This run uses the ASAP7 PDK with modified .lib files. The gates' delay, capacitance and power values were changed, so the results differ from those of the original ASAP7. The other PDK files (.lef, .gds, wire RC) are unchanged.

<file path="src/rtl/axi_fifo_responder.sv">
// axi_fifo_responder: responder end of the simple AXI-style write/read link.
// Write beats {addr,data} are queued in a DEPTH-entry FIFO and popped in order
// on read requests; read_data is registered at the accepting edge.
// Ports: clk, rst (sync, active-high); write_addr/write_data/write_valid ->
// write_ready; read_addr/read_valid -> read_ready, read_data;
// fifo_full, fifo_empty status.
// Optional: define AXI_FIFO_ADDR_CHECK_EN to compare read_addr against the
// head address and return ERR_DATA on mismatch (the entry is still popped).
module axi_fifo_responder #(
  parameter int          DEPTH    = 16,
  parameter logic [31:0] ERR_DATA = 32'hDEAD_BEEF
) (
  input  logic        clk,
  input  logic        rst,
  input  logic [31:0] write_addr,
  input  logic [31:0] write_data,
  input  logic        write_valid,
  output logic        write_ready,
  input  logic [31:0] read_addr,
  input  logic        read_valid,
  output logic        read_ready,
  output logic [31:0] read_data,
  output logic        fifo_full,
  output logic        fifo_empty
);

  localparam int AW = (DEPTH > 1) ? $clog2(DEPTH) : 1;
  localparam int CW = $clog2(DEPTH + 1);
  localparam logic [CW-1:0] FULL_CNT = CW'(DEPTH);

  logic [31:0]   r_mem_data [DEPTH];
  logic [AW-1:0] r_wptr;
  logic [AW-1:0] r_rptr;
  logic [CW-1:0] r_count;
  logic [31:0]   r_read_data;

  logic          w_wr;
  logic          w_rd;
  logic [31:0]   w_rd_val;

  // Status and readies come from the registered count only, so a read
  // freeing a full slot cannot admit a write on the same edge.
  assign fifo_full   = (r_count == FULL_CNT);
  assign fifo_empty  = (r_count == '0);
  assign write_ready = !fifo_full && !rst;
  assign read_ready  = !fifo_empty && !rst;
  assign read_data   = r_read_data;

  assign w_wr = write_valid && write_ready;
  assign w_rd = read_valid && read_ready;

`ifdef AXI_FIFO_ADDR_CHECK_EN
  logic [31:0] r_mem_addr [DEPTH];

  always_ff @(posedge clk) begin
    if (w_wr) r_mem_addr[r_wptr] <= write_addr;
  end

  always_comb begin
    w_rd_val = r_mem_data[r_rptr];
    if (read_addr != r_mem_addr[r_rptr])
      w_rd_val = ERR_DATA;
  end
`else
  logic w_unused;
  assign w_unused = ^{read_addr, write_addr, ERR_DATA};

  always_comb begin
    w_rd_val = r_mem_data[r_rptr];
  end
`endif

  always_ff @(posedge clk) begin
    if (w_wr) r_mem_data[r_wptr] <= write_data;
  end

  always_ff @(posedge clk) begin
    if (rst) begin
      r_wptr      <= '0;
      r_rptr      <= '0;
      r_count     <= '0;
      r_read_data <= 32'h0;
    end else begin
      if (w_wr) r_wptr <= r_wptr + 1'b1;
      if (w_rd) begin
        r_rptr      <= r_rptr + 1'b1;
        r_read_data <= w_rd_val;
      end
      case ({w_wr, w_rd})
        2'b10:   r_count <= r_count + 1'b1;
        2'b01:   r_count <= r_count - 1'b1;
        default: r_count <= r_count;
      endcase
    end
  end

endmodule
</file>
<file path="config.mk">
export PLATFORM = asap7
export DESIGN_NAME = axi_fifo_responder
export DESIGN_NICKNAME = d
export VERILOG_FILES = /design/src/rtl/axi_fifo_responder.sv
export SDC_FILE = /design/constraint.sdc
export NUM_CORES = 1
export LEC_CHECK = 0
export BUFFER_PORTS_ARGS = -buffer_cell BUFx2_ASAP7_75t_R
export CORE_AREA = 1.5 1.5 26.9 33.4
export CORNER = WC
export DETAILED_ROUTE_END_ITERATION = 6
export DIE_AREA = 0 0 28.4 34.9
export PLACE_DENSITY = 0.67
export SYNTH_ARGS = -nofsm -noshare
export SYNTH_HDL_FRONTEND = slang
export SYNTH_SLANG_ARGS = --single-unit
export TNS_END_PERCENT = 20
export WC_NLDM_LIB_FILES = /design/modified/asap7sc7p5t_AO_RVT_SS_nldm_211120.lib /design/modified/asap7sc7p5t_INVBUF_RVT_SS_nldm_220122.lib /design/modified/asap7sc7p5t_OA_RVT_SS_nldm_211120.lib /design/modified/asap7sc7p5t_SIMPLE_RVT_SS_nldm_211120.lib /design/modified/asap7sc7p5t_SEQ_RVT_SS_nldm_220123.lib
</file>
<file path="constraint.sdc">
# times in ps, capacitances in fF
create_clock -name clk -period 780 [get_ports clk]
set_input_delay 156 -clock clk [delete_from_list [all_inputs] [get_ports clk]]
set_output_delay 156 -clock clk [all_outputs]
set_load 2 [all_outputs]
</file>
<file path="asap7_excerpts/config.mk">
# Excerpt of asap7/config.mk
# The design's config.mk overrides what is set with ?=.
export DONT_USE_CELLS          = *x1p*_ASAP7* *xp*_ASAP7*
export DONT_USE_CELLS          += SDF* ICG*
export IO_PLACER_H             ?= M4
export IO_PLACER_V             ?= M5
export MIN_ROUTING_LAYER       ?= M2
export MIN_CLK_ROUTING_LAYER   ?= M4
export MAX_ROUTING_LAYER       ?= M7
</file>
<file path="asap7_excerpts/tech.lef">
# Excerpt of asap7/lef/asap7_tech_1x_201209.lef
LAYER M2
  TYPE ROUTING ;
  DIRECTION HORIZONTAL ;
  WIDTH 0.018 ;
  PITCH 0.045 0.036 ;
END M2
LAYER M3
  TYPE ROUTING ;
  DIRECTION VERTICAL ;
  PITCH 0.036 ;
  WIDTH 0.018 ;
END M3
LAYER M4
  TYPE ROUTING ;
  DIRECTION HORIZONTAL ;
  PITCH 0.048 ;
  WIDTH 0.024 ;
END M4
LAYER M5
  TYPE ROUTING ;
  DIRECTION VERTICAL ;
  PITCH 0.048 ;
  WIDTH 0.024 ;
END M5
LAYER M6
  TYPE ROUTING ;
  DIRECTION HORIZONTAL ;
  PITCH 0.064 ;
  WIDTH 0.032 ;
END M6
LAYER M7
  TYPE ROUTING ;
  DIRECTION VERTICAL ;
  PITCH 0.064 ;
  WIDTH 0.032 ;
  TYPE ROUTING ;
  DIRECTION VERTICAL ;
END M7
# Excerpt of asap7/lef/asap7sc7p5t_28_R_1x_220121a.lef
SITE asap7sc7p5t
  CLASS CORE ;
  SIZE 0.054 BY 0.270 ;
END asap7sc7p5t
</file>
<file path="asap7_excerpts/setRC.tcl">
# Excerpt of asap7/setRC.tcl
# kohm/um and fF/um, for estimates until the routed wires are extracted.
set_layer_rc -layer M2 -resistance 4.62311E-02 -capacitance 1.84542E-01
set_layer_rc -layer M3 -resistance 3.63251E-02 -capacitance 1.53955E-01
set_layer_rc -layer M4 -resistance 2.03083E-02 -capacitance 1.89434E-01
set_layer_rc -layer M5 -resistance 1.93005E-02 -capacitance 1.71593E-01
set_layer_rc -layer M6 -resistance 1.18619E-02 -capacitance 1.76146E-01
set_layer_rc -layer M7 -resistance 1.25311E-02 -capacitance 1.47030E-01
set_wire_rc -signal -resistance 3.23151E-02 -capacitance 1.73323E-01
set_wire_rc -clock -resistance 5.13971E-02 -capacitance 1.44549E-01
</file>
<file path="asap7_excerpts/modified/cells.lib">
/* modified .lib (not the original values) */
/* An excerpt, not the whole library; the values are the modified ones that the flow read. Cells:
   for some kinds of gate, the type with the most instances after synthesis of the first run. Some
   cells of the worst setup path after synthesis of the first run are included. Delay tables are
   given for some arcs of that path, cut to the rows and columns near its slews and loads. Where
   several tables fit an arc's edges, the slowest sets its delay; tables that set no delay on this
   path are left out. Further tables are examples, with their first few index points only. Units and
   nominal conditions, the same in each file, are given once. Everything else is left out. */
/* /design/modified/asap7sc7p5t_AO_RVT_SS_nldm_211120.lib (modified) */
library (asap7sc7p5t_AO_RVT_SS_nldm_211120) {
  delay_model : table_lookup;
  capacitive_load_unit (1,ff);
  leakage_power_unit : "1pW";
  time_unit : "1ps";
  voltage_unit : "1V";
  input_threshold_pct_fall : 50;
  input_threshold_pct_rise : 50;
  nom_voltage : 0.63;
  output_threshold_pct_fall : 50;
  output_threshold_pct_rise : 50;
  slew_lower_threshold_pct_fall : 10;
  slew_lower_threshold_pct_rise : 10;
  slew_upper_threshold_pct_fall : 90;
  slew_upper_threshold_pct_rise : 90;
  lu_table_template (delay_template_7x7_x1) {
    variable_1 : input_net_transition;
    variable_2 : total_output_net_capacitance;
  }
  power_lut_template (power_template_7x7_x1) {
    variable_1 : input_transition_time;
    variable_2 : total_output_net_capacitance;
  }
  cell (AO21x1_ASAP7_75t_R) {
    area : 0.08748;
    leakage_power () {
      value : 2345.49;
    }
    pin (Y) {
      direction : output;
      function : "(A1 * A2) + (B)";
      internal_power () {
        related_pin : "B";
        when : "(!A1 * !A2)";
        rise_power (power_template_7x7_x1) {
          index_1 ("5, 10, 20");
          index_2 ("0.72, 1.44");
          values ( \
            "0.0685309, 0.0707791", \
            "0.0665458, 0.068881", \
            "0.062896, 0.0649621" \
          );
        }
      }
    }
    pin (A1) {
      direction : input;
      capacitance : 0.668858;
    }
    pin (A2) {
      direction : input;
      capacitance : 0.686728;
    }
    pin (B) {
      direction : input;
      capacitance : 0.687883;
    }
  }
  cell (AOI21x1_ASAP7_75t_R) {
    area : 0.11664;
    pin (Y) {
      direction : output;
      function : "(!A1 * !B) + (!A2 * !B)";
      timing () {
        related_pin : "A2";
        timing_sense : negative_unate;
        timing_type : combinational;
        cell_rise (delay_template_7x7_x1) {
          index_1 ("40, 80, 160");
          index_2 ("0.72, 1.44, 2.88");
          values ( \
            "29.9232, 36.9383, 49.4114", \
            "37.0501, 45.7962, 60.843", \
            "46.4142, 57.2745, 76.3361" \
          );
        }
      }
    }
    pin (A1) {
      direction : input;
      capacitance : 1.33828;
    }
    pin (A2) {
      direction : input;
      capacitance : 1.15096;
    }
    pin (B) {
      direction : input;
      capacitance : 1.38626;
    }
  }
}
/* /design/modified/asap7sc7p5t_INVBUF_RVT_SS_nldm_220122.lib (modified) */
library (asap7sc7p5t_INVBUF_RVT_SS_nldm_211120) {
  lu_table_template (delay_template_7x7_x1) {
    variable_1 : input_net_transition;
    variable_2 : total_output_net_capacitance;
  }
  cell (BUFx2_ASAP7_75t_R) {
    area : 0.0729;
    leakage_power () {
      value : 3941.53;
    }
    pin (Y) {
      direction : output;
      function : "A";
      timing () {
        related_pin : "A";
        timing_sense : positive_unate;
        timing_type : combinational;
        cell_rise (delay_template_7x7_x1) {
          index_1 ("5, 10, 20");
          index_2 ("1.44, 2.88");
          values ( \
            "22.4545, 27.3284", \
            "24.1999, 29.0956", \
            "27.5052, 32.3568" \
          );
        }
      }
    }
    pin (A) {
      direction : input;
      capacitance : 0.704035;
    }
  }
  cell (INVx1_ASAP7_75t_R) {
    area : 0.04374;
    leakage_power () {
      value : 777.874;
    }
    pin (Y) {
      direction : output;
      function : "!A";
      timing () {
        related_pin : "A";
        timing_sense : negative_unate;
        timing_type : combinational;
        cell_fall (delay_template_7x7_x1) {
          index_1 ("5, 10, 20, 40, 80, 160, 320");
          index_2 ("0.72, 1.44, 2.88, 5.76");
          values ( \
            "10.207, 14.666, 23.4486, 40.976", \
            "12.6485, 16.9785, 25.8444, 43.3555", \
            "16.7848, 21.7516, 30.566, 48.1563", \
            "22.6333, 29.6522, 40.2245, 57.7994", \
            "30.523, 40.6412, 55.475, 77.2934", \
            "41.3043, 55.2759, 75.7164, 106.687", \
            "55.2855, 74.9699, 103.69, 146.955" \
          );
        }
      }
    }
    pin (A) {
      direction : input;
      capacitance : 0.810272;
    }
  }
}
/* /design/modified/asap7sc7p5t_OA_RVT_SS_nldm_211120.lib (modified) */
library (asap7sc7p5t_OA_RVT_SS_nldm_211120) {
  lu_table_template (delay_template_7x7_x1) {
    variable_1 : input_net_transition;
    variable_2 : total_output_net_capacitance;
  }
  cell (OA21x2_ASAP7_75t_R) {
    area : 0.10206;
    leakage_power () {
      value : 3169.51;
    }
    pin (Y) {
      direction : output;
      function : "(A1 * B) + (A2 * B)";
      timing () {
        related_pin : "A1";
        timing_sense : positive_unate;
        timing_type : combinational;
        cell_rise (delay_template_7x7_x1) {
          index_1 ("5, 10");
          index_2 ("1.44, 2.88, 5.76");
          values ( \
            "50.7315, 60.4792, 77.4927", \
            "53.3037, 63.0648, 80.0839" \
          );
        }
      }
    }
    pin (A1) {
      direction : input;
      capacitance : 0.569436;
    }
    pin (A2) {
      direction : input;
      capacitance : 0.602646;
    }
    pin (B) {
      direction : input;
      capacitance : 0.590085;
    }
  }
}
/* /design/modified/asap7sc7p5t_SIMPLE_RVT_SS_nldm_211120.lib (modified) */
library (asap7sc7p5t_SIMPLE_RVT_SS_nldm_211120) {
  lu_table_template (delay_template_7x7_x1) {
    variable_1 : input_net_transition;
    variable_2 : total_output_net_capacitance;
  }
  power_lut_template (power_template_7x7_x1) {
    variable_1 : input_transition_time;
    variable_2 : total_output_net_capacitance;
  }
  cell (AND2x2_ASAP7_75t_R) {
    area : 0.08748;
    leakage_power () {
      value : 2281.04;
    }
    pin (Y) {
      direction : output;
      function : "(A * B)";
    }
    pin (A) {
      direction : input;
      capacitance : 0.478821;
    }
    pin (B) {
      direction : input;
      capacitance : 0.524715;
    }
  }
  cell (AND3x1_ASAP7_75t_R) {
    area : 0.08748;
    pin (Y) {
      direction : output;
      function : "(A * B * C)";
      timing () {
        related_pin : "C";
        timing_sense : positive_unate;
        timing_type : combinational;
        cell_rise (delay_template_7x7_x1) {
          index_1 ("10, 20, 40, 80");
          index_2 ("0.72, 1.44");
          values ( \
            "47.4093, 55.3119", \
            "50.1943, 58.0602", \
            "55.2533, 63.1498", \
            "63.4372, 71.5549" \
          );
        }
      }
    }
    pin (A) {
      direction : input;
      capacitance : 0.587075;
    }
    pin (B) {
      direction : input;
      capacitance : 0.546912;
    }
    pin (C) {
      direction : input;
      capacitance : 0.546067;
    }
  }
  cell (FAx1_ASAP7_75t_R) {
    area : 0.20412;
    leakage_power () {
      value : 2787.85;
    }
    pin (CON) {
      direction : output;
      function : "(!A * !B) + (!A * !CI) + (!B * !CI)";
      timing () {
        related_pin : "B";
        timing_sense : negative_unate;
        timing_type : combinational;
        when : "(!A * CI)";
        cell_rise (delay_template_7x7_x1) {
          index_1 ("40, 80, 160");
          index_2 ("0.72, 1.44, 2.88, 5.76");
          values ( \
            "41.2688, 50.8346, 69.5097, 106.348", \
            "52.4796, 63.4268, 82.0602, 118.709", \
            "67.3411, 81.8956, 105.732, 145.106" \
          );
        }
      }
    }
    pin (SN) {
      direction : output;
      function : "(A * B * !CI) + (A * !B * CI) + (!A * B * CI) + (!A * !B * !CI)";
    }
    pin (A) {
      direction : input;
      capacitance : 2.15222;
    }
    pin (B) {
      direction : input;
      capacitance : 2.35491;
    }
    pin (CI) {
      direction : input;
      capacitance : 1.78701;
    }
  }
  cell (NAND2x1_ASAP7_75t_R) {
    area : 0.08748;
    leakage_power () {
      value : 1346.27;
    }
    pin (Y) {
      direction : output;
      function : "(!A) + (!B)";
      timing () {
        related_pin : "A";
        timing_sense : negative_unate;
        timing_type : combinational;
        cell_rise (delay_template_7x7_x1) {
          index_1 ("40, 80");
          index_2 ("0.72, 1.44, 2.88");
          values ( \
            "30.0225, 36.1226, 46.7503", \
            "40.5363, 48.8621, 62.5189" \
          );
        }
      }
    }
    pin (A) {
      direction : input;
      capacitance : 1.20237;
    }
    pin (B) {
      direction : input;
      capacitance : 1.20178;
    }
  }
  cell (NOR2x1_ASAP7_75t_R) {
    area : 0.08748;
    leakage_power () {
      value : 1366.06;
    }
    pin (Y) {
      direction : output;
      function : "(!A * !B)";
      internal_power () {
        related_pin : "B";
        rise_power (power_template_7x7_x1) {
          index_1 ("5, 10, 20");
          index_2 ("0.72, 1.44");
          values ( \
            "0.096694, 0.0981013", \
            "0.0941015, 0.0957895", \
            "0.0920101, 0.0933833" \
          );
        }
      }
    }
    pin (A) {
      direction : input;
      capacitance : 0.968411;
    }
    pin (B) {
      direction : input;
      capacitance : 0.984324;
    }
  }
  cell (NOR3x1_ASAP7_75t_R) {
    area : 0.16038;
    pin (Y) {
      direction : output;
      function : "(!A * !B * !C)";
      timing () {
        related_pin : "B";
        timing_sense : negative_unate;
        timing_type : combinational;
        cell_fall (delay_template_7x7_x1) {
          index_1 ("40, 80");
          index_2 ("2.88, 5.76");
          values ( \
            "39.3613, 53.9698", \
            "53.5424, 69.7057" \
          );
        }
      }
    }
    pin (A) {
      direction : input;
      capacitance : 1.27375;
    }
    pin (B) {
      direction : input;
      capacitance : 1.23471;
    }
    pin (C) {
      direction : input;
      capacitance : 1.18824;
    }
  }
  cell (OR3x1_ASAP7_75t_R) {
    area : 0.08748;
    leakage_power () {
      value : 1838.66;
    }
    pin (Y) {
      direction : output;
      function : "(A) + (B) + (C)";
      timing () {
        related_pin : "B";
        timing_sense : positive_unate;
        timing_type : combinational;
        cell_rise (delay_template_7x7_x1) {
          index_1 ("40, 80, 160");
          index_2 ("0.72, 1.44, 2.88");
          values ( \
            "48.1903, 55.9276, 70.5416", \
            "60.4393, 68.1882, 82.9073", \
            "77.0026, 85.0189, 99.7816" \
          );
        }
      }
    }
    pin (A) {
      direction : input;
      capacitance : 0.730408;
    }
    pin (B) {
      direction : input;
      capacitance : 0.679501;
    }
    pin (C) {
      direction : input;
      capacitance : 0.680194;
    }
  }
  cell (XNOR2x2_ASAP7_75t_R) {
    area : 0.16038;
    leakage_power () {
      value : 3148.76;
    }
    pin (Y) {
      direction : output;
      function : "(A * B) + (!A * !B)";
      timing () {
        related_pin : "A";
        timing_sense : positive_unate;
        timing_type : combinational;
        when : "B";
        cell_rise (delay_template_7x7_x1) {
          index_1 ("5, 10");
          index_2 ("1.44, 2.88, 5.76");
          values ( \
            "47.0498, 55.7329, 70.7357", \
            "49.0024, 57.6885, 72.6928" \
          );
        }
      }
    }
    pin (A) {
      direction : input;
      capacitance : 1.08263;
    }
    pin (B) {
      direction : input;
      capacitance : 1.03055;
    }
  }
}
/* /design/modified/asap7sc7p5t_SEQ_RVT_SS_nldm_220123.lib (modified) */
library (asap7sc7p5t_SEQ_RVT_SS_nldm_220123) {
  lu_table_template (delay_template_7x7) {
    variable_1 : input_net_transition;
    variable_2 : total_output_net_capacitance;
  }
  power_lut_template (passive_power_template_7x1) {
    variable_1 : input_transition_time;
  }
  cell (DFFHQNx1_ASAP7_75t_R) {
    area : 0.2916;
    leakage_power () {
      value : 6044.62;
    }
    pin (QN) {
      direction : output;
      function : "IQN";
      timing () {
        related_pin : "CLK";
        timing_sense : non_unate;
        timing_type : rising_edge;
        cell_rise (delay_template_7x7) {
          index_1 ("5, 10");
          index_2 ("0.72, 1.44");
          values ( \
            "67.5156, 75.004", \
            "69.2865, 76.7698" \
          );
        }
      }
    }
    pin (CLK) {
      direction : input;
      capacitance : 0.500235;
      internal_power () {
        when : "(!D * !QN)";
        fall_power (passive_power_template_7x1) {
          index_1 ("5, 10");
          values ( \
            "0.266268, 0.265027" \
          );
        }
      }
    }
    pin (D) {
      direction : input;
      capacitance : 0.587693;
    }
    ff (IQN,IQNN) {
      clocked_on : "CLK";
      next_state : "!D";
    }
  }
}
</file>
(results with the modified .lib)
**Cells and area after synthesis of the first run, for the excerpt's cell types**

Instances and area:

| cell type | count | total area (µm²) |
|---|---|---|
| AO21x1 | 584 | 51.088 |
| DFFHQNx1 | 557 | 162.421 |
| NOR2x1 | 444 | 38.841 |
| NAND2x1 | 202 | 17.671 |
| BUFx2 | 188 | 13.705 |
| AND2x2 | 183 | 16.009 |
| INVx1 | 140 | 6.124 |
| OA21x2 | 121 | 12.349 |
| AND3x1 | 41 | 3.587 |
| OR3x1 | 33 | 2.887 |
| XNOR2x2 | 5 | 0.802 |
| AOI21x1 | 3 | 0.350 |
| FAx1 | 2 | 0.408 |
| NOR3x1 | 2 | 0.321 |
| other types (26) | 316 | 39.935 |
| all cells | 2821 | 366.497 |

**Slew, load and delay along the worst setup path after synthesis of the first run**

Ideal clock, no wire load.

- Path kind: in2reg
- Input arrival: 156.0 ps

Arc by arc:

| cell type | arc | transitions | input transition (ps) | output load (fF) | cell delay (ps) |
|---|---|---|---|---|---|
| INVx1 | A->Y | rise->fall | 0.0 | 4.72 | 32.2 |
| NAND2x1 | A->Y | fall->rise | 61.7 | 1.76 | 45.8 |
| NOR3x1 | B->Y | rise->fall | 52.0 | 3.57 | 47.2 |
| FAx1 | CI->CON | fall->rise | 54.4 | 1.54 | 53.4 |
| INVx1 | A->Y | rise->fall | 80.9 | 2.99 | 56.5 |
| FAx1 | B->CON | fall->rise | 60.8 | 2.04 | 65.2 |
| INVx1 | A->Y | rise->fall | 94.4 | 1.25 | 40.4 |
| OR4x1 | D->Y | fall->fall | 43.4 | 1.15 | 104.0 |
| AOI21x1 | A2->Y | fall->rise | 43.4 | 1.81 | 41.0 |
| OR3x1 | B->Y | rise->rise | 53.8 | 0.55 | 50.5 |
| AND3x1 | C->Y | rise->rise | 22.2 | 0.59 | 49.3 |

- Arrival time: 741.7 ps
- Required time: 750.7 ps
- Path slack: 9.0 ps

(results with the modified .lib)
==> results of run 1 <==
==> final cells by class <==
class | count | area [µm²] | area share (%)
clock buffers | 33 | 8.68 | 2.29
clock inverters | 9 | 0.656 | 0.173
repair buffers | 130 | 15.8 | 4.18
multi-input cells | 1869 | 176 | 46.5
inverters | 141 | 6.25 | 1.65
flip-flops and latches | 557 | 162 | 42.9
well taps | 293 | 8.54 | 2.26
==> cell usage in the layout (no fill, tap or decap), types with 3 or more instances in the layout <==
cell      synthesis  layout
OA211x2          99      99
AO221x1          43      43
INVx1           140     137
AND3x1           41      41
AO21x2            9       9
BUFx3            34       6
AND4x1            7       7
AO22x1           11      11
BUFx6f            8      11
OAI21x1          22      22
AOI21x1           3       3
OR3x1            33      33
OR4x1             6       6
NAND2x1         202     202
NOR2x1          444     444
BUFx2           188      98
AO221x2           8       8
OA33x2           11      11
BUFx8             0       8
BUFx24            0      14
XNOR2x2           5       5
DFFHQNx1        557     554
AOI22x1          19      19
INVx2             1       6
AO21x1          584     584
OA21x2          121     121
INVx3             0       5
BUFx16f           0      22
AND5x1            4       4
AND2x2          183     183
==> power groups by stage <==
| stage | Clock [mW] | Sequential, mW | Combinational, mW |
|---|---|---|---|
| 2_1_floorplan | 0 | 0.512 | 0.245 |
| 3_3_place_gp | 0 | 0.515 | 0.279 |
| 3_5_place_dp | 0 | 0.516 | 0.282 |
| 4_1_cts | 0.359 | 0.503 | 0.283 |
| 5_1_grt | 0.376 | 0.506 | 0.298 |
| 6_report | 0.356 | 0.503 | 0.283 |
==> per-layer routing <==
| layer | track usage, % | wire, µm |
|---|---|---|
| M7 | 0 | 0 |
| M6 | 0 | 0 |
| M5 | 1.25 | 126 |
| M4 | 2.55 | 814 |
| M3 | 20.3 | 4030 |
| M2 | 21.0 | 2950 |
==> state kept, by name, summed over array words and instances, names as in the netlist <==
signal	flops
r_count	5
r_mem_data	512
r_rptr	4
r_wptr	4
read_data	32
==> cell families (layout without fill, tap and decap cells) <==
| group | count (synthesis) | in the layout | synth area share [%] |
|---|---|---|---|
| AOI/OAI and AO/OA | 931 | 931 | 25.2 |
| xor gates and xnor gates | 6 | 6 | 0.263 |
| adders and majority gates | 2 | 2 | 0.111 |
| buffers and inverters | 395 | 313 | 7.67 |
| DFF | 557 | 557 | 44.3 |
| and+or+nand+nor | 930 | 930 | 22.4 |
==> synthesized netlist by cell type (12+ instances only) <==
| master | count |
|---|---|
| AO21x1 | 584 |
| DFFHQNx1 | 557 |
| NOR2x1 | 444 |
| NAND2x1 | 202 |
| BUFx2 | 188 |
| AND2x2 | 183 |
| INVx1 | 140 |
| OA21x2 | 121 |
| OA211x2 | 99 |
| AO221x1 | 43 |
| AND3x1 | 41 |
| BUFx3 | 34 |
| OR3x1 | 33 |
| OAI21x1 | 22 |
| AOI22x1 | 19 |
| BUFx4f | 12 |
==> stage by stage <==
stage          std cells  utilization, %
6_report            3032            47.2
5_1_grt             3032            47.2
4_1_cts             3032            47.2
3_5_place_dp        2990            46.0
3_3_place_gp        2990            46.0
2_1_floorplan       2821               -
==> worst max-delay path by stage <==
| stage | to | cells past startpoint | startpoint |
|---|---|---|---|
| after floorplan | r_count[3] | 11 | rst |
| after global placement | r_count[3] | 12 | rst |
| after detailed placement | r_count[3] | 12 | rst |
| after CTS | r_count[3] | 10 | r_count[3] |
| after global routing | r_count[3] | 10 | r_count[3] |
| final | r_count[3] | 10 | r_count[3] |
==> results.toml, run 1 <==
[critical_path]
r2r_cells = 10
crit_buf_inv = 2
start_kind = "register"
worstPathMaxFanout = 5
required_ps = 901
cp_data_arrival_time_ps = 869
path_cells = "AND5x1, NOR3x1, FAx1, INVx1, FAx1, INVx1, OR4x1, AOI21x1, OR3x1, AND3x1"
end_kind = "register"
worstReg2RegEnd = "r_count[3]"
cp_slowest_stage_delay_ps = 108
crit_type = "register to register"
slowest_stage = "DFFHQNx1"
r2r_slack_ps = 32
reg2reg_from = "r_count[3]"
cpLargestDelayFamily = "simple AND/OR/NAND/NOR gates"

[logic_synthesis]
yosysWarnings = 1
yosysTopAreaCell = "DFFHQNx1"
syn_area_um2 = 366
yosysSeqAreaShare_pct = 44.3
async_flop_share_pct = 0
synth_top_area_share_pct = 44.3
synth_cell_type_count = 40
synth_ff_type = "DFFHQNx1"
yosys-top-cells-area = "DFFHQNx1 (44%), AO21x1 (14%), NOR2x1 (11%)"
avgSynthCellArea_um2 = 0.130
synth_seq_cells = 557
syn_inst = 2821
synth_nets = 2923

[die]
io_pins = 136
die-area_um2 = 991
core_um2 = 802
die_height_um = 34.9
start_util_pct = 45.7
die_w_um = 28.4
rows = 117

[place]
port_buffers = 71
globalplace.congestion = 0.545
detailed_place_hpwl_um = 4470
placed_area_um2 = 369
pre_cts_slack_ps = 8.22

[power_and_ir_drop]
p_int_mw = 0.691
comb_power_share_pct = 24.8
p_sw_mw = 0.442
p_per_area_nw_per_um2 = 3020
ir_drop_mv = 1.44
p_leak_nw = 8190
clock_power_share_pct = 31.2
p_total_mw = 1.14
sw_frac_of_total_pct = 38.7
p_seq_share_pct = 44.0

[grt]
grt_pass1_vias = 21500
grt_max_degree = 261
grt_usage_pct = 9.34
grt_pass1_wl_um = 11900
grt-ovfl-total = 0

[cts]
cts_sinks = 557
cts_tree = "done"
cts_setup_buffers = 0
ctsHoldBuffers = 0
root_buffer = "BUFx8"
clk_path_buf_depth = 3
clk_latency_ps = 141
htree_levels = 1
cts_resized = 0
path_clk_slew_ps = 29
cts_buffers = 24

[finish]
design_area_um2 = 378
nFillCells = 3854
drive_gt1_share_pct = 22.7
antennaDiodeCount = 0
nets = 2825
area_delta_synth_final_pct = 3.25

[timing]
period_needed_ps = 748
rsz0062_at_grt = "no"
setup_slack_ps = 32.1
relSlewSlack_pct = -7.57
fin_crit_sh_pct = 95.9
setup_viol = 0
clock_skew_ps = 17.0
finalMaxSlewViolations = 63
setup_tns_ps = 0
maxClockFrequency_mhz = 1340
worst_slew_pin_slew_ps = 344
holdWs_ps = 91.9
hold_viol = 0

[detailed_routing]
first_pass_iters = 4
drt_iter0_markers = 678
drc = 0
vias_per_cell = 7.82
ant_nets = 0
routedWlPerCell_um = 2.61
vias = 23700
wl_um = 7930

[outcome]
outcome = "complete, but fails checks"
violations = "slew limit"

[hold_path]
min_path_cells = 2
hp-class = "primary input to register"
whs_endpoint = "r_mem_data[13][1]"
hp-start = "write_data[1]"

[run]
cap_violations = 0
Note: power is estimated with default switching activity, not from simulation.
==> run 2, diff against run 1 <==
Settings changed: CORE_AREA 1.5 1.5 26.9 33.4 to 1 1 25.9 32.2, DIE_AREA 0 0 28.4 34.9 to 0 0 26.9 33.2, PLACE_DENSITY 0.67 to 0.69.
(results with the modified .lib)
==> run 2 against run 1 <==
  * Core utilization grew 1.8 points
  * Largest cell class unchanged
  * Count of clock-buffer cells in the layout is the same
  * Non-clock buffer count grew 8
  * Via count grew 1.6%
  * The flow still finishes with violations (slew limit)
==> results.toml, run 2 (same netlist as run 1, synthesis figures left out) <==
[detailed_routing]
vias_per_cell = 8.09
routedWlPerCell_um = 2.69
ant_nets = 0
vias = 24100
first_pass_iters = 5
wl_um = 8000
drt_iter0_markers = 590
drc = 0

[critical_path]
r2r_slack_ps = 32
end_kind = "register"
worstReg2RegEnd = "r_count[3]"
crit_path_end = "r_count[3]"
worstPathMaxFanout = 4
required_ps = 895
r2r_cells = 10
cp_data_arrival_time_ps = 863
crit_type = "register to register"
reg2reg_from = "r_count[1]"
start_kind = "register"
critPathLaunch = "r_count[1]"

[power_and_ir_drop]
p_leak_nw = 8250
p_per_area_nw_per_um2 = 3050
ir_drop_mv = 1.62

[finish]
drive_gt1_share_pct = 23.0
layout_common_cells = "AO21x1 (584), DFFHQNx1 (554), NOR2x1 (444), NAND2x1 (202), AND2x2 (183)"
nets = 2833
multi_input_area_um2 = 176
regMostFlops = "r_mem_data"
layout_commonest_cell = "AO21x1"
utilization_pct = 49.0
area_delta_synth_final_pct = 3.08
seqCellArea_um2 = 162
nFillCells = 3648
largest_register_ffs = 512
antennaDiodeCount = 0

[place]
port_buffers = 71
detailed_place_hpwl_um = 4520
globalplace.congestion = 0.560
pre_cts_slack_ps = -3.50

[timing]
maxClockFrequency_mhz = 1340
period_needed_ps = 748
setup_slack_ps = 31.6
hold_viol = 0
holdWs_ps = 90.9
rsz0062_at_grt = "no"
finalMaxSlewViolations = 5
worst_slew_pin_slew_ps = 321
fin_crit_sh_pct = 95.9
clock_skew_ps = 17.8
relSlewSlack_pct = -0.282
setup_viol = 0

[cts]
cts_resized = 0
clk_latency_ps = 141
cts_tree = "done"
root_buffer = "BUFx8"
cts_sinks = 557
clk_path_buf_depth = 3
cts_setup_buffers = 0
htree_levels = 1
cts_buffers = 24
ctsHoldBuffers = 0
path_clk_slew_ps = 29

[die]
die_w_um = 26.9
rows = 115
core_um2 = 771
io_pins = 136
die-area_um2 = 893
die_height_um = 33.2
start_util_pct = 47.5

[grt]
m2_usage_pct = 24.4
use_m3_pct = 22.3
m4_usage_pct = 2.21
busiest_layer = "M2"
grt_pass1_vias = 21800
grt_pass1_wl_um = 12000
grt_usage_pct = 10.5
grt_max_degree = 176
grt-ovfl-total = 0

[outcome]
outcome = "complete, but fails checks"
violations = "slew limit"

[run]
cap_violations = 0

[hold_path]
hp-class = "primary input to register"
[run 2: cell count changes in the layout (fill, tap and decap cells not counted), moves of 2 or more]
cell | before | now
BUFx2 | 98 | 104
BUFx6f | 11 | 8
INVx5 | 0 | 2
BUFx3 | 6 | 9
BUFx10 | 2 | 4
[run 2: layout make-up]
class	count	area share [%]
clock buffers	33	2.32
clock inverters	11	0.293
flip-flops and latches	557	43.0
multi-input cells	1869	46.6
inverters	141	1.66
well taps	230	1.78
repair buffers	138	4.36
[run 2: worst min path at each step]
stage                        from                 end  slack [ps]  depth (start not counted)
4_1_cts            write_data[13]  r_mem_data[12][13]          86                          2
3_3_place_gp     r_mem_data[2][4]    r_mem_data[2][4]         115                          2
6_report           write_data[19]   r_mem_data[0][19]          91                          2
5_1_grt            write_data[19]   r_mem_data[0][19]          86                          2
2_1_floorplan  r_mem_data[12][28]  r_mem_data[12][28]         110                          2
3_5_place_dp     r_mem_data[2][7]    r_mem_data[2][7]         115                          2
[run 2: metrics by stage]
| stage | TNS [ps] | std cells | instance area (µm²) | power [mW] |
|---|---|---|---|---|
| 2_1_floorplan | 0 | 2821 | 366 | 0.757 |
| 3_3_place_gp | 0 | 2935 | 368 | 0.794 |
| 3_5_place_dp | -3.50 | 2935 | 368 | 0.799 |
| 4_1_cts | 0 | 2979 | 378 | 1.15 |
| 5_1_grt | 0 | 2979 | 378 | 1.19 |
| 6_report | 0 | 2979 | 378 | 1.15 |
[run 2: critical path: stages, from the launching register on]
cell and delay, ps:
DFFHQNx1 101, AND5x1 107, NOR3x1 45, FAx1 58, INVx1 59, FAx1 61
INVx1 44, OR4x1 106, AOI21x1 40, OR3x1 52, AND3x1 52
[run 2: metal layers]
| metal | part of all wire, % | vias to the layer above | routed length (µm) |
|---|---|---|---|
| M1 | - | 9225 | - |
| M2 | 37 | 13300 | 2960 |
| M3 | 49 | 1419 | 3960 |
| M4 | 11 | 144 | 901 |
| M5 | 2.3 | 0 | 181 |
| M6 | 0 | 0 | 0 |
| M7 | 0 | - | 0 |
[run 2: where the power goes]
part	internal [mW]	total, mW	switching [mW]
clock	0.115	0.364	0.248
sequential	0.456	0.503	0.0441
combinational	0.122	0.284	0.158
==> run 3, diff against run 2 <==
Settings changed: MAX_ROUTING_LAYER from default to M5.
(results with the modified .lib)
==> run 3 against run 2 <==
  * The run still ends with slew limit unresolved
  * Count of clock-buffer cells in the layout grew 1
  * First-iteration DRC count fell by 1.0%
  * Setup slack got worse by 13 ps
  * Critical endpoint unchanged
==> results.toml, run 3 (same netlist as run 1, synthesis figures left out) <==
[power_and_ir_drop]
p_leak_nw = 8250
comb_power_share_pct = 24.8
p_total_mw = 1.14
clock_power_share_pct = 31.1
p_seq_share_pct = 44.1
p_sw_mw = 0.443
p_per_area_nw_per_um2 = 3030
p_int_mw = 0.690
ir_drop_mv = 1.40
sw_frac_of_total_pct = 38.8

[grt]
m4_usage_pct = 2.60
use_m3_pct = 22.6
grt_pass1_vias = 21600
grt_usage_pct = 13.6
grt-ovfl-total = 0
m2_usage_pct = 23.8
grt_pass1_wl_um = 11900
busiest_layer = "M2"
grt_max_degree = 122

[timing]
clock_skew_ps = 18.1
period_needed_ps = 761
relSlewSlack_pct = -10.5
setup_viol = 0
maxClockFrequency_mhz = 1310
setup_slack_ps = 19.0
setup_tns_ps = 0
worst_slew_pin_slew_ps = 354
fin_crit_sh_pct = 97.6
hold_viol = 0
finalMaxSlewViolations = 44

[die]
core_um2 = 771
io_pins = 136
rows = 115
die_height_um = 33.2
start_util_pct = 47.5
die_w_um = 26.9
die-area_um2 = 893

[cts]
cts_setup_buffers = 0
root_buffer = "BUFx8"
cts_buffers = 24
clk_path_buf_depth = 3
htree_levels = 1
clk_latency_ps = 143
ctsHoldBuffers = 0
cts_sinks = 557
path_clk_slew_ps = 32
cts_tree = "done"
cts_resized = 0

[finish]
nets = 2834
drive_gt1_share_pct = 23.0
area_delta_synth_final_pct = 2.96
largest_register_ffs = 512
design_area_um2 = 377
layout_commonest_cell = "AO21x1"
layout_common_cells = "AO21x1 (584), DFFHQNx1 (554), NOR2x1 (444), NAND2x1 (202), AND2x2 (183)"
antennaDiodeCount = 0
regMostFlops = "r_mem_data"

[critical_path]
cp_slowest_stage_delay_ps = 106
path_cells = "AND5x1, NOR3x1, FAx1, INVx1, FAx1, INVx1, OR4x1, AOI21x1, OR3x1, AND3x1"
required_ps = 895
reg2reg_from = "r_count[2]"
start_kind = "register"
worstReg2RegEnd = "r_count[3]"
r2r_cells = 10
r2r_slack_ps = 19
critPathLaunch = "r_count[2]"
cp_data_arrival_time_ps = 876
end_kind = "register"
worstPathMaxFanout = 4
crit_path_end = "r_count[3]"
crit_type = "register to register"
slowest_stage = "OR4x1"

[detailed_routing]
vias = 23900
drt_iter0_markers = 584
routedWlPerCell_um = 2.68
wl_um = 7980
ant_nets = 0
first_pass_iters = 4
vias_per_cell = 8.01
drc = 0

[place]
detailed_place_hpwl_um = 4490
placed_area_um2 = 368
port_buffers = 71
pre_cts_slack_ps = -14.5
globalplace.congestion = 0.606

[outcome]
outcome = "complete, but fails checks"
violations = "slew limit"

[run]
cap_violations = 0

[hold_path]
min_path_cells = 2
hp-class = "primary input to register"
## run 3: cell count changes in the layout (fill, tap and decap cells not counted)
cell          change
BUFx2             +3
INVx5             -1
INVx3             -4
BUFx3             -2
INVx6             +1
BUFx12f           -1
CKINVDCx6p67      -1
INVx2             +3
BUFx6f            -1
BUFx5             +3
## run 3: critical path: cells and delay by family, from the launching register on
| kind | cells | cell delay (ps) |
|---|---|---|
| buf+inv | 2 | 106 |
| compound gates | 1 | 41 |
| flops | 1 | 96 |
| fa+ha+maj | 2 | 128 |
| simple gates | 5 | 365 |
## run 3: cell type report
cell class,instances,area [µm²]
Timing Repair Buffer,139,16.6
Clock buffer,34,8.65
Inverter,141,6.25
Sequential cell,557,162
Clock inverter,9,0.656
Multi-Input combinational cell,1869,176
Fill cell,3731,394
Tap cell,230,6.71
## run 3: power groups by stage
stage / logic, mW / registers, mW / clock network [mW]
2_1_floorplan: 0.245 / 0.512 / 0
3_3_place_gp: 0.277 / 0.515 / 0
3_5_place_dp: 0.281 / 0.517 / 0
4_1_cts: 0.282 / 0.503 / 0.359
5_1_grt: 0.298 / 0.506 / 0.377
6_report: 0.283 / 0.503 / 0.355
## run 3: stage by stage
| step | instances | hold WS, ps | utilization, % |
|---|---|---|---|
| after global routing | 2979 | 85.3 | 48.9 |
| after global placement | 2933 | 115 | 47.7 |
| final | 2979 | 90.2 | 48.9 |
| after detailed placement | 2933 | 115 | 47.7 |
| after CTS | 2976 | 85.4 | 48.9 |
| after floorplan | 2821 | 110 | - |
## run 3: worst min-delay path by stage
stage / to / startpoint
floorplan: r_mem_data[12][28] / r_mem_data[12][28]
global placement: r_mem_data[2][28] / r_mem_data[2][28]
detailed placement: r_mem_data[6][1] / r_mem_data[6][1]
CTS: r_mem_data[1][19] / write_data[19]
global route: r_mem_data[3][1] / write_data[1]
finish: r_mem_data[2][1] / write_data[1]
## run 3: layer usage
| metal | routed length (µm) | share of wire [%] |
|---|---|---|
| M7 | 0 | 0 |
| M6 | 0 | 0 |
| M5 | 110 | 1.4 |
| M4 | 832 | 10 |
| M3 | 4010 | 50 |
| M2 | 3020 | 38 |
